**config.mk**
```make
export PLATFORM = asap7
export DESIGN_NAME = uart_program_loader_flat
export DESIGN_NICKNAME = d
export VERILOG_FILES = /design/src/rtl/uart_program_loader_pkg.sv /design/src/rtl/uart_program_loader_if.sv /design/src/rtl/uart_program_loader_byte_packer.sv /design/src/rtl/uart_program_loader.sv /design/src/flat_wrapper.sv
export SDC_FILE = /design/constraint.sdc
export NUM_CORES = 1
export LEC_CHECK = 0
export BUFFER_PORTS_ARGS = -buffer_cell BUFx2_ASAP7_75t_R
export CORE_UTILIZATION = 45
export CORNER = BC
export DETAILED_ROUTE_END_ITERATION = 10
export PLACE_DENSITY = 0.76
export REMOVE_ABC_BUFFERS = 1
export SKIP_CTS_REPAIR_TIMING = 1
export SLEW_MARGIN = 20
export SYNTH_ARGS = -nofsm -noshare
export SYNTH_HDL_FRONTEND = slang
export SYNTH_HIERARCHICAL = 1
export SYNTH_MINIMUM_KEEP_SIZE = 0
export SYNTH_SLANG_ARGS = --single-unit
```
**constraint.sdc**
```tcl
# times in ps, capacitances in fF
create_clock -name clk -period 480 [get_ports clk]
set_input_delay 72 -clock clk [delete_from_list [all_inputs] [get_ports clk]]
set_output_delay 72 -clock clk [all_outputs]
set_load 10 [all_outputs]
```
**src/rtl/uart_program_loader_pkg.sv**
```systemverilog
// Shared types and defaults for the UART program loader: FSM states, memory size, idle timeout.
package uart_program_loader_pkg;

    typedef enum logic [1:0] {
        LD_IDLE,
        LD_RECEIVE,
        LD_DONE
    } loader_state_t;

    localparam int PRG_MEM_WORDS       = 256;
    localparam int LOADER_IDLE_TIMEOUT = 400000000;
    localparam int LOADER_CNT_WIDTH    = 29;
    localparam int BYTES_PER_WORD      = 4;

    function automatic logic [31:0] word_byte_address(input logic [31:0] word_index);
        return word_index << 2;
    endfunction

endpackage

```
**src/rtl/uart_program_loader_if.sv**
```systemverilog
// Byte stream in, program memory write port and load status out.
interface uart_program_loader_if #(
    parameter int MEM_WORDS = 256
);
    localparam int WC_W = $clog2(MEM_WORDS) + 1;

    logic            byte_valid;
    logic [7:0]      byte_data;
    logic            prg_write_enable;
    logic [31:0]     prg_byte_address;
    logic [31:0]     prg_write_data;
    logic [WC_W-1:0] word_count;
    logic            load_done;
    logic            partial_error;
    logic            overflow_error;

    // master: UART receiver / system side; slave: the loader
    modport master (
        output byte_valid, byte_data,
        input  prg_write_enable, prg_byte_address, prg_write_data,
        input  word_count, load_done, partial_error, overflow_error
    );

    modport slave (
        input  byte_valid, byte_data,
        output prg_write_enable, prg_byte_address, prg_write_data,
        output word_count, load_done, partial_error, overflow_error
    );
endinterface

```
**src/rtl/uart_program_loader_byte_packer.sv**
```systemverilog
// Packs accepted bytes MSB-first; the fourth byte bypasses storage so the full word is ready the same cycle.
module uart_program_loader_byte_packer
    import uart_program_loader_pkg::*;
(
    input  logic        clk,
    input  logic        reset,
    input  logic        accept_i,
    input  logic [7:0]  byte_i,
    output logic [1:0]  byte_index_o,
    output logic        word_ready_o,
    output logic [31:0] word_o
);
    localparam logic [1:0] LAST_INDEX = 2'(BYTES_PER_WORD - 1);

    logic [1:0] byte_index_q;

    always_ff @(posedge clk or posedge reset) begin
        if (reset) begin
            byte_index_q <= 2'd0;
        end else if (accept_i) begin
            byte_index_q <= byte_index_q + 2'd1;
        end
    end

    genvar gi;
    generate
        for (gi = 0; gi < BYTES_PER_WORD - 1; gi++) begin : g_lane
            logic [7:0] lane_q;

            always_ff @(posedge clk or posedge reset) begin
                if (reset) begin
                    lane_q <= 8'd0;
                end else if (accept_i && byte_index_q == 2'(gi)) begin
                    lane_q <= byte_i;
                end
            end

            assign word_o[31-8*gi -: 8] = lane_q;
        end
    endgenerate

    assign word_o[7:0]  = byte_i;
    assign word_ready_o = accept_i && (byte_index_q == LAST_INDEX);
    assign byte_index_o = byte_index_q;

endmodule

```
**src/rtl/uart_program_loader.sv**
```systemverilog
// Boot-time loader: packs UART bytes into words, writes them to program memory, then raises load_done.
module uart_program_loader
    import uart_program_loader_pkg::*;
#(
    parameter int MEM_WORDS    = PRG_MEM_WORDS,
    parameter int IDLE_TIMEOUT = LOADER_IDLE_TIMEOUT,
    parameter int CNT_WIDTH    = LOADER_CNT_WIDTH
) (
    input  logic                  clk,
    input  logic                  reset,
    uart_program_loader_if.slave  bus
);
    localparam int WC_W = $clog2(MEM_WORDS) + 1;
    localparam logic [CNT_WIDTH-1:0] TIMEOUT_CNT = CNT_WIDTH'(IDLE_TIMEOUT);
    localparam logic [WC_W-1:0]      FULL_CNT    = WC_W'(MEM_WORDS);

    loader_state_t        state_q;
    logic [CNT_WIDTH-1:0] idle_cnt_q;
    logic [WC_W-1:0]      word_index_q;
    logic                 write_enable_q;
    logic [31:0]          byte_address_q;
    logic [31:0]          write_data_q;
    logic                 load_done_q;
    logic                 partial_error_q;
    logic                 overflow_error_q;

    logic        full;
    logic        accept;
    logic        timeout;
    logic [1:0]  byte_index;
    logic        word_ready;
    logic [31:0] packed_word;

    // Once full, bytes are refused even before the FSM has reached DONE.
    assign full    = (word_index_q == FULL_CNT);
    assign accept  = bus.byte_valid && (state_q != LD_DONE) && !full;
    assign timeout = (state_q != LD_DONE) && (idle_cnt_q == TIMEOUT_CNT) && !bus.byte_valid;

    uart_program_loader_byte_packer u_packer (
        .clk          (clk),
        .reset        (reset),
        .accept_i     (accept),
        .byte_i       (bus.byte_data),
        .byte_index_o (byte_index),
        .word_ready_o (word_ready),
        .word_o       (packed_word)
    );

    always_ff @(posedge clk or posedge reset) begin
        if (reset) begin
            state_q          <= LD_IDLE;
            idle_cnt_q       <= '0;
            word_index_q     <= '0;
            write_enable_q   <= 1'b0;
            byte_address_q   <= 32'd0;
            write_data_q     <= 32'd0;
            load_done_q      <= 1'b0;
            partial_error_q  <= 1'b0;
            overflow_error_q <= 1'b0;
        end else begin
            write_enable_q <= 1'b0;
            if (word_ready) begin
                write_enable_q <= 1'b1;
                byte_address_q <= word_byte_address(32'(word_index_q));
                write_data_q   <= packed_word;
                word_index_q   <= word_index_q + 1'b1;
            end

            if (state_q != LD_DONE) begin
                if (accept) begin
                    idle_cnt_q <= '0;
                end else if (idle_cnt_q != TIMEOUT_CNT) begin
                    idle_cnt_q <= idle_cnt_q + 1'b1;
                end
            end

            case (state_q)
                LD_IDLE: begin
                    if (timeout) begin
                        state_q     <= LD_DONE;
                        load_done_q <= 1'b1;
                    end else if (accept) begin
                        state_q <= LD_RECEIVE;
                    end
                end
                LD_RECEIVE: begin
                    if (full) begin
                        state_q     <= LD_DONE;
                        load_done_q <= 1'b1;
                        if (bus.byte_valid) begin
                            overflow_error_q <= 1'b1;
                        end
                    end else if (timeout) begin
                        state_q     <= LD_DONE;
                        load_done_q <= 1'b1;
                        if (byte_index != 2'd0) begin
                            partial_error_q <= 1'b1;
                        end
                    end
                end
                LD_DONE: begin
                    if (bus.byte_valid) begin
                        overflow_error_q <= 1'b1;
                    end
                end
                default: state_q <= LD_IDLE;
            endcase
        end
    end

    assign bus.prg_write_enable = write_enable_q;
    assign bus.prg_byte_address = byte_address_q;
    assign bus.prg_write_data   = write_data_q;
    assign bus.word_count       = word_index_q;
    assign bus.load_done        = load_done_q;
    assign bus.partial_error    = partial_error_q;
    assign bus.overflow_error   = overflow_error_q;

endmodule

```
**src/flat_wrapper.sv**
```systemverilog
// flat-port wrapper written by rule: the top's interface ports become plain ports
module uart_program_loader_flat import uart_program_loader_pkg::*;
#(
    parameter int MEM_WORDS    = PRG_MEM_WORDS,
    parameter int IDLE_TIMEOUT = LOADER_IDLE_TIMEOUT,
    parameter int CNT_WIDTH    = LOADER_CNT_WIDTH
)
  (clk, reset, bus_byte_valid, bus_byte_data, bus_prg_write_enable, bus_prg_byte_address, bus_prg_write_data, bus_word_count, bus_load_done, bus_partial_error, bus_overflow_error);
  uart_program_loader_if #(.MEM_WORDS(MEM_WORDS)) bus_i ();
  input  logic clk;
  input  logic reset;
  input wire logic [$bits(bus_i.byte_valid)-1:0] bus_byte_valid;
  input wire logic [$bits(bus_i.byte_data)-1:0] bus_byte_data;
  output wire logic [$bits(bus_i.prg_write_enable)-1:0] bus_prg_write_enable;
  output wire logic [$bits(bus_i.prg_byte_address)-1:0] bus_prg_byte_address;
  output wire logic [$bits(bus_i.prg_write_data)-1:0] bus_prg_write_data;
  output wire logic [$bits(bus_i.word_count)-1:0] bus_word_count;
  output wire logic [$bits(bus_i.load_done)-1:0] bus_load_done;
  output wire logic [$bits(bus_i.partial_error)-1:0] bus_partial_error;
  output wire logic [$bits(bus_i.overflow_error)-1:0] bus_overflow_error;
  assign bus_i.byte_valid = bus_byte_valid;
  assign bus_i.byte_data = bus_byte_data;
  assign bus_prg_write_enable = bus_i.prg_write_enable;
  assign bus_prg_byte_address = bus_i.prg_byte_address;
  assign bus_prg_write_data = bus_i.prg_write_data;
  assign bus_word_count = bus_i.word_count;
  assign bus_load_done = bus_i.load_done;
  assign bus_partial_error = bus_i.partial_error;
  assign bus_overflow_error = bus_i.overflow_error;
  uart_program_loader #(.MEM_WORDS(MEM_WORDS), .IDLE_TIMEOUT(IDLE_TIMEOUT), .CNT_WIDTH(CNT_WIDTH)) u_core (.clk(clk), .reset(reset), .bus(bus_i));
endmodule
```
==> impl_summary.txt, run 1 <==
----------------------------------------------------
[Worst setup path]
  Critical Path Slowest Stage Cell ... DFFASRHQNx1_ASAP7_75t_R
  Critical path startpoint category ... register
  Ordered cell list for the critical path ... INVx1 > AND2x2 > OR3x1 > BUFx3 > INVx1 > AND3x2 > INVx2 > BUFx3 > NAND2x1 > OA21x2
  CP Capture Type ... register
  CP delay by family, top ... simple AND/OR/NAND/NOR gates
  Largest stage delay on the critical path ... 53 ps
  Critical path arrival ... roughly 430 ps
  Worst path bufs/invs ... 5
  Maximum fanout along the worst path ... 65
  Required time worst endpoint ... 518 ps
  Critical path class ... reg2reg

[Worst hold path]
  Class of the most critical hold timing path ... in2reg

[Die]
  DIE AREA ... about 240 µm²
  Row Count ... ~50
  Die width ... around 15 µm
  Ports placed on the boundary ... a little under 90
  Die extent in y ... between 15 and 20 µm
  Starting density of the core ... 45.5%
  Core region area ... ~180 µm²

[Final layout]
  Ant diodes ... 0
  Area occupied by multi-input gates ... roughly 29 µm²
  Layout fillers ... approximately 850
  FF/Latch Area ... ~42 µm²
  Total number of nets in the final design ... just over 700
  Final std cells w/o fill ... roughly 800
  Share of post-route cells with drive strength above 1 ... 28.0%
  Area growth, synth to finish ... 14.1%

[Place]
  Buffers added on ports ... 64
  Final weighted congestion in routability-driven placement ... roughly 0.53
  Total instance count after detailed placement ... between 700 and 800
  DP Wirelength ... about 1000 µm

[GRT]
  First-pass GRT wire length ... 2200 µm
  Congestion Overflow GR ... 0
  Gr usage total ... under 10%
  Number of global-route vias before repair ... between 4000 and 5000
  Pin count of the biggest net entering global routing ... 66

[Route]
  Aggregate routed wire length ... ~1300 µm
  First-pass detailed-route iteration total ... 3
  Drt drc ... 0
  Final routed wire length divided by cell count ... roughly 1.7 µm
  Post-detailed-route count of antenna-violating nets ... 0
  DR iter-0 viols ... around 110
  Avg Vias per Cell ... about 6.2
  Vias ... approximately 5000

[Clocking]
  Cts bufs inserted ... 9
  Clock latency reported for the late side of the worst-skew pair ... 51 ps
  CTS tree ... done
  Buffer type at the clock tree root ... BUFx4_ASAP7_75t_R
  Number of buffers between clock root and the deepest sink ... 2
  # H-tree levels ... 3
  Clock-pin slew on the worst setup and hold paths ... approximately 23 ps
  Clock sink count ... between 100 and 150

[STA]
  Skew final ... roughly 5 ps
  Period utilization ... between 80% and 90%
  RSZ-0062 raised after global routing ... false
  Relative slew slack ... 36.9%
  Total setup violations reported at the end of the flow ... 0
  Maximum frequency from static timing analysis ... roughly 2.6 GHz
  Final hold violation count ... 0
  Slew Limit Fails ... 0
  Final total negative setup slack ... 0 ps
  Actual transition at the worst max-transition pin ... approximately 200 ps
  Post-route minimum period ... a little under 400 ps

[Power]
  Leakage power figure ... approximately 42 nW
  Max IR drop VDD ... approximately 4 mV
  PD cells ... approximately 16000 nW/µm²

[Synthesis]
  Synth unique cells ... 39
  Synth Warn # ... 34
  Flops & latches, synth ... about 110
  Post-synthesis instance area ... between 80 and 90 µm²
  Avg Inst Size Synth ... 0.147 µm²
  Share of the yosys chip area belonging to registers ... a little over half
  Cells after Synth ... 546

[Job]
  Max-cap violations ... 0

[Outcome]
  Run status ... finished clean

----------------------------------------------------
-- power breakdown --
group / switching [mW] / internal, mW / total (mW) / leakage, nW
clock: 0.119 / 0.0801 / 0.199 / 1.46
sequential: 0.0961 / 0.468 / 0.564 / 12.9
combinational: 0.444 / 0.240 / 0.684 / 27.8
-- state kept, by name, indices dropped and copies added (netlist names) --
register	cells
u_core/bus.load_done	1
u_core/state_q	2
u_core/bus.prg_write_enable	1
u_core/bus.prg_byte_address	9
u_core/u_packer/byte_index_o	2
u_core/bus.overflow_error	1
u_core/bus.word_count	9
u_core/bus.partial_error	1
u_core/idle_cnt_q	29
u_core/u_packer/g_lane.lane_q	24
u_core/bus.prg_write_data	32
-- worst register-to-register path, stage by stage (launching register included) --
cell                     delay, ps
DFFASRHQNx1_ASAP7_75t_R         53
INVx1_ASAP7_75t_R               18
AND2x2_ASAP7_75t_R              37
OR3x1_ASAP7_75t_R               26
BUFx3_ASAP7_75t_R               28
INVx1_ASAP7_75t_R               19
AND3x2_ASAP7_75t_R              52
INVx2_ASAP7_75t_R               14
BUFx3_ASAP7_75t_R               40
NAND2x1_ASAP7_75t_R             76
OA21x2_ASAP7_75t_R              19
-- worst paths after layout --
| check | startpoint | endpoint | slack, ps | cells past startpoint |
|---|---|---|---|---|
| worst max-delay path | u_core/state_q[1]$_DFFE_PP0P_ | u_core/bus.prg_write_data[23]$_DFFE_PP0P_ | 88 | 10 |
| worst min-delay path | bus_byte_valid | u_core/bus.overflow_error$_DFFE_PP0P_ | 36 | 2 |
| worst max register to register | u_core/state_q[1]$_DFFE_PP0P_ | u_core/bus.prg_write_data[23]$_DFFE_PP0P_ | 88 | 10 |
| worst min register to register | u_core/bus.partial_error$_DFFE_PP0P_ | u_core/bus.partial_error$_DFFE_PP0P_ | 38 | 1 |
| max in group asynchronous | reset | u_core/idle_cnt_q[25]$_DFFE_PP0P_ | 327 | 3 |
| min in group asynchronous | reset | u_core/u_packer/g_lane[0].lane_q[1]$_DFFE_PP0P_ | 61 | 2 |
-- cells in the mapped netlist --
library cell / count / area (µm²)
AO21x1_ASAP7_75t_R: 5 / 0.437
OR3x2_ASAP7_75t_R: 2 / 0.204
OA31x2_ASAP7_75t_R: 4 / 0.875
AOI21x1_ASAP7_75t_R: 13 / 1.52
NAND3x1_ASAP7_75t_R: 2 / 0.321
OA211x2_ASAP7_75t_R: 3 / 0.350
NAND2x1_ASAP7_75t_R: 54 / 4.72
AO32x1_ASAP7_75t_R: 1 / 0.117
OR3x1_ASAP7_75t_R: 22 / 1.92
AND4x1_ASAP7_75t_R: 13 / 1.33
BUFx2_ASAP7_75t_R: 46 / 3.35
NAND3x2_ASAP7_75t_R: 1 / 0.292
NOR3x1_ASAP7_75t_R: 4 / 0.642
TIEHIx1_ASAP7_75t_R: 2 / 0.0875
AND3x1_ASAP7_75t_R: 13 / 1.14
NOR2x1_ASAP7_75t_R: 5 / 0.437
OAI21x1_ASAP7_75t_R: 18 / 2.10
BUFx6f_ASAP7_75t_R: 4 / 0.583
INVx1_ASAP7_75t_R: 102 / 4.46
XOR2x2_ASAP7_75t_R: 5 / 0.802
OR2x4_ASAP7_75t_R: 1 / 0.117
AO211x2_ASAP7_75t_R: 1 / 0.233
AND3x2_ASAP7_75t_R: 3 / 0.306
AND5x1_ASAP7_75t_R: 2 / 0.233
XNOR2x2_ASAP7_75t_R: 7 / 1.12
OR5x1_ASAP7_75t_R: 2 / 0.233
NOR2x2_ASAP7_75t_R: 1 / 0.146
OA21x2_ASAP7_75t_R: 62 / 6.33
AND2x2_ASAP7_75t_R: 9 / 0.787
OR5x2_ASAP7_75t_R: 1 / 0.131
NAND2x2_ASAP7_75t_R: 1 / 0.146
BUFx4f_ASAP7_75t_R: 1 / 0.117
DFFASRHQNx1_ASAP7_75t_R: 111 / 42.1
BUFx3_ASAP7_75t_R: 4 / 0.350
OR2x2_ASAP7_75t_R: 6 / 0.525
OR4x1_ASAP7_75t_R: 9 / 0.919
OR4x2_ASAP7_75t_R: 4 / 0.467
INVx3_ASAP7_75t_R: 1 / 0.0729
TIELOx1_ASAP7_75t_R: 1 / 0.0437
-- layer usage --
metal  global-route usage [%]  wire, µm  vias to the layer above
M1                          -         -                     1886
M3                       15.3       682                      271
M7                          0         0                        -
M6                          0         0                        0
M5                       2.41        47                        2
M2                       15.0       486                     2808
M4                       2.64       117                       53
-- through the flow --
step	setup WS [ps]	utilization, %	hold slack (ps)	total power [mW]	instance area, µm²
after floorplan	-146	-	35.8	1.14	81.4
after global placement	112	50.8	37.5	1.25	89.3
after detailed placement	106	50.8	37.9	1.26	89.3
after CTS	102	52.0	34.6	1.45	91.3
after global routing	82.9	52.0	32.8	1.49	91.3
final	88.1	52.0	36.1	1.45	91.3
-- final cells by class --
cell class,count,area share (%)
clock buffer,12,1.58
clock inverter,4,0.670
inverter,103,5.00
multi-input combinational,274,31.6
sequential,111,46.1
tap,98,3.13
tie,134,6.42
timing repair buffer,68,5.49
-- cells in the final DEF (no fill, tap or decap), types with 2 or more instances in the layout --
cell,instances
AND3x2_ASAP7_75t_R,3
OA211x2_ASAP7_75t_R,3
OR3x2_ASAP7_75t_R,2
OA31x2_ASAP7_75t_R,4
OA21x2_ASAP7_75t_R,62
BUFx3_ASAP7_75t_R,4
BUFx8_ASAP7_75t_R,3
OR5x1_ASAP7_75t_R,2
BUFx4_ASAP7_75t_R,9
DFFASRHQNx1_ASAP7_75t_R,111
XNOR2x2_ASAP7_75t_R,7
INVx1_ASAP7_75t_R,100
OR4x1_ASAP7_75t_R,9
INVx2_ASAP7_75t_R,2
OR4x2_ASAP7_75t_R,4
NAND3x1_ASAP7_75t_R,2
NAND2x1_ASAP7_75t_R,54
AND4x1_ASAP7_75t_R,13
BUFx2_ASAP7_75t_R,64
AND3x1_ASAP7_75t_R,13
AOI21x1_ASAP7_75t_R,13
OR2x2_ASAP7_75t_R,6
AO21x1_ASAP7_75t_R,5
INVx5_ASAP7_75t_R,2
AND5x1_ASAP7_75t_R,2
XOR2x2_ASAP7_75t_R,5
AND2x2_ASAP7_75t_R,9
NOR3x1_ASAP7_75t_R,4
NOR2x1_ASAP7_75t_R,5
OR3x1_ASAP7_75t_R,22
TIEHIx1_ASAP7_75t_R,111
OAI21x1_ASAP7_75t_R,18
TIELOx1_ASAP7_75t_R,23
-- logic make-up after synthesis --
kind of cell	after synthesis	share of synthesized area, %
AOI/OAI and AO/OA	107	14.9
and+or+nand+nor	155	18.8
DFF	111	52.6
other	3	0.164
xor gates and xnor gates	12	2.40
buffers and inverters	158	11.2
Note: power is estimated with default switching activity, not from simulation.
==> run 2, diff against run 1 <==
- PLACE_DENSITY: 0.76 -> 0.78
- clock period: 480 -> 355 ps (I/O delays scaled with it)
==> run 2 against run 1 <==
Final area grew 0.13%; die area is the same; via count shrank 1.4%; global-route usage shrank 0.33 points; total power grew 34%; maximum frequency grew 31%; count of clock-buffer cells in the layout shrank 1; critical path depth shrank 1; cell count grew 0.37%; worst hold slack lost 19 ps; wire length shrank 4.7%; sequential share of layout area shrank 0.059 points; largest cell class unchanged.
==> impl_summary.txt, run 2 (synthesis results as in run 1) <==
----------------------------------------------------
[STA]
  Actual transition at the worst max-transition pin ... 169 ps (was 202 ps)
  Maximum frequency from static timing analysis ... 3.34 GHz (was 2.55 GHz)
  Relative slew slack ... 47.2% (was 36.9%)
  Final Worst Setup Slack ... 55.7 ps (was 88.1 ps)
  Post-route minimum period ... 299 ps (was 392 ps)
  Total setup violations reported at the end of the flow ... 0 (unchanged)
  Final worst hold slack ... 17.0 ps (was 36.1 ps)
  Period utilization ... 84.3% (was 81.6%)
  Slew Limit Fails ... 0 (unchanged)
  Skew final ... 4.46 ps (was 5.01 ps)
  RSZ-0062 raised after global routing ... false (unchanged)
  Final hold violation count ... 0 (unchanged)

[Clocking]
  CTS tree ... done (unchanged)
  Cts bufs inserted ... 9 (unchanged)
  Clock-pin slew on the worst setup and hold paths ... 23 ps (about the same)
  Number of buffers between clock root and the deepest sink ... 2 (unchanged)
  Buffer type at the clock tree root ... BUFx4_ASAP7_75t_R (unchanged)
  Clock latency reported for the late side of the worst-skew pair ... 51 ps (about the same)
  Clock sink count ... 111 (unchanged)
  # H-tree levels ... 3 (unchanged)

[GRT]
  Pin count of the biggest net entering global routing ... 66 (unchanged)
  Gr usage total ... 6.89% (was 7.22%)
  First-pass GRT wire length ... 2120 µm (was 2200 µm)
  Congestion Overflow GR ... 0 (unchanged)
  Number of global-route vias before repair ... 4416 (was 4761)

[Final layout]
  Total number of nets in the final design ... 715 (was 712)
  Layout fillers ... 898 (was 847)
  Largest register FFs ... 32 (unchanged)
  Share of post-route cells with drive strength above 1 ... 28.3% (was 28.0%)
  FF/Latch Area ... 42.1 µm² (unchanged)
  Ant diodes ... 0 (unchanged)
  Area occupied by multi-input gates ... 28.9 µm² (unchanged)
  Fraction of the core area covered by cells at the end of the flow ... 52.0% (about the same)
  Top library cells by usage in the layout, fill and taps aside ... 111 x DFFASRHQNx1_ASAP7_75t_R, 111 x TIEHIx1_ASAP7_75t_R, 100 x INVx1_ASAP7_75t_R (unchanged)
  Area growth, synth to finish ... 14.2% (was 14.1%)

[Outcome]
  Run status ... finished clean (unchanged)

[Worst hold path]
  Class of the most critical hold timing path ... in2reg (unchanged)

[Route]
  Post-detailed-route count of antenna-violating nets ... 0 (unchanged)
  Avg Vias per Cell ... 6.14 (was 6.24)
  Vias ... 4951 (was 5020)
  DR iter-0 viols ... 151 (was 111)
  Final routed wire length divided by cell count ... 1.57 µm (was 1.66 µm)
  First-pass detailed-route iteration total ... 3 (unchanged)
  Aggregate routed wire length ... 1270 µm (was 1330 µm)
  Drt drc ... 0 (unchanged)

[Worst setup path]
  Critical path arrival ... 337 ps (was 430 ps)
  Critical path startpoint category ... register (unchanged)
  Required time worst endpoint ... 393 ps (was 518 ps)
  CP Capture Type ... register (unchanged)
  Critical path class ... reg2reg (unchanged)
  Maximum fanout along the worst path ... 65 (unchanged)

[Job]
  Max-cap violations ... 0 (unchanged)

[Place]
  Setup WS pre-CTS ... 65.6 ps (was 106 ps)
  Buffers added on ports ... 64 (unchanged)
  DP Wirelength ... 925 µm (was 979 µm)
  Final weighted congestion in routability-driven placement ... 0.542 (was 0.532)

[Die]
  Core region area ... 176 µm² (unchanged)
  Row Count ... 49 (unchanged)
  DIE AREA ... 235 µm² (unchanged)
  Die extent in y ... 15.3 µm (unchanged)
  Die width ... 15.3 µm (unchanged)
  Starting density of the core ... 45.5% (unchanged)
  Ports placed on the boundary ... 88 (unchanged)

[Power]
  Max IR drop VDD ... 5.25 mV (was 4.10 mV)
  Leakage power figure ... 42.3 nW (was 42.2 nW)
  PD cells ... 21200 nW/µm² (was 15800 nW/µm²)

----------------------------------------------------
## run 2: per-layer routing
| layer | vias up | routed length, µm | GRT usage, % |
|---|---|---|---|
| M1 | 1892 | - | - |
| M2 | 2737 | 489 | 16.0 |
| M3 | 264 | 605 | 12.9 |
| M4 | 58 | 120 | 2.50 |
| M5 | 0 | 55 | 2.71 |
| M6 | 0 | 0 | 0 |
| M7 | - | 0 | 0 |
## run 2: final timing paths
kind                                                      start  slack, ps  cells past startpoint                                         to
max reg2reg                u_core/bus.word_count[6]$_DFFE_PP0P_         56                      9  u_core/bus.prg_write_data[22]$_DFFE_PP0P_
min in group asynchronous                                 reset         29                      2   u_core/bus.prg_write_data[7]$_DFFE_PP0P_
min reg2reg                u_core/bus.partial_error$_DFFE_PP0P_         40                      1       u_core/bus.partial_error$_DFFE_PP0P_
min                                              bus_byte_valid         17                      2      u_core/bus.overflow_error$_DFFE_PP0P_
max in group asynchronous                                 reset        231                      3           u_core/idle_cnt_q[3]$_DFFE_PP0P_
max                        u_core/bus.word_count[6]$_DFFE_PP0P_         56                      9  u_core/bus.prg_write_data[22]$_DFFE_PP0P_
## run 2: critical path, stage by stage, from the launching register on
cell                     delay (ps)
DFFASRHQNx1_ASAP7_75t_R          60
AND4x1_ASAP7_75t_R               21
AND4x1_ASAP7_75t_R               19
OR3x1_ASAP7_75t_R                25
INVx1_ASAP7_75t_R                 9
AND3x2_ASAP7_75t_R               23
INVx2_ASAP7_75t_R                 6
BUFx3_ASAP7_75t_R                41
NAND2x1_ASAP7_75t_R              31
OA21x2_ASAP7_75t_R               19
## run 2: power by group
part	switching, mW	total (mW)	leakage (nW)	internal, mW
clock	0.162	0.250	1.25	0.0883
combinational	0.613	0.940	28.1	0.326
sequential	0.115	0.747	12.9	0.632
## run 2: metrics by stage
stage,cells,cell area (µm²),power (mW),TNS [ps]
floorplan,622,81.4,1.54,-7522
global placement,791,89.6,1.70,0
detailed placement,791,89.6,1.71,0
CTS,807,91.4,1.95,0
global route,807,91.4,2.00,0
finish,807,91.4,1.94,0
## run 2: final cells by class
class,count,area share [%]
Tap cell,98,3.12
Clock inverter,5,0.749
Sequential cell,111,46.0
Tie cell,134,6.41
Timing Repair Buffer,71,5.84
Multi-Input combinational cell,274,31.6
Inverter,103,4.99
Clock buffer,11,1.28
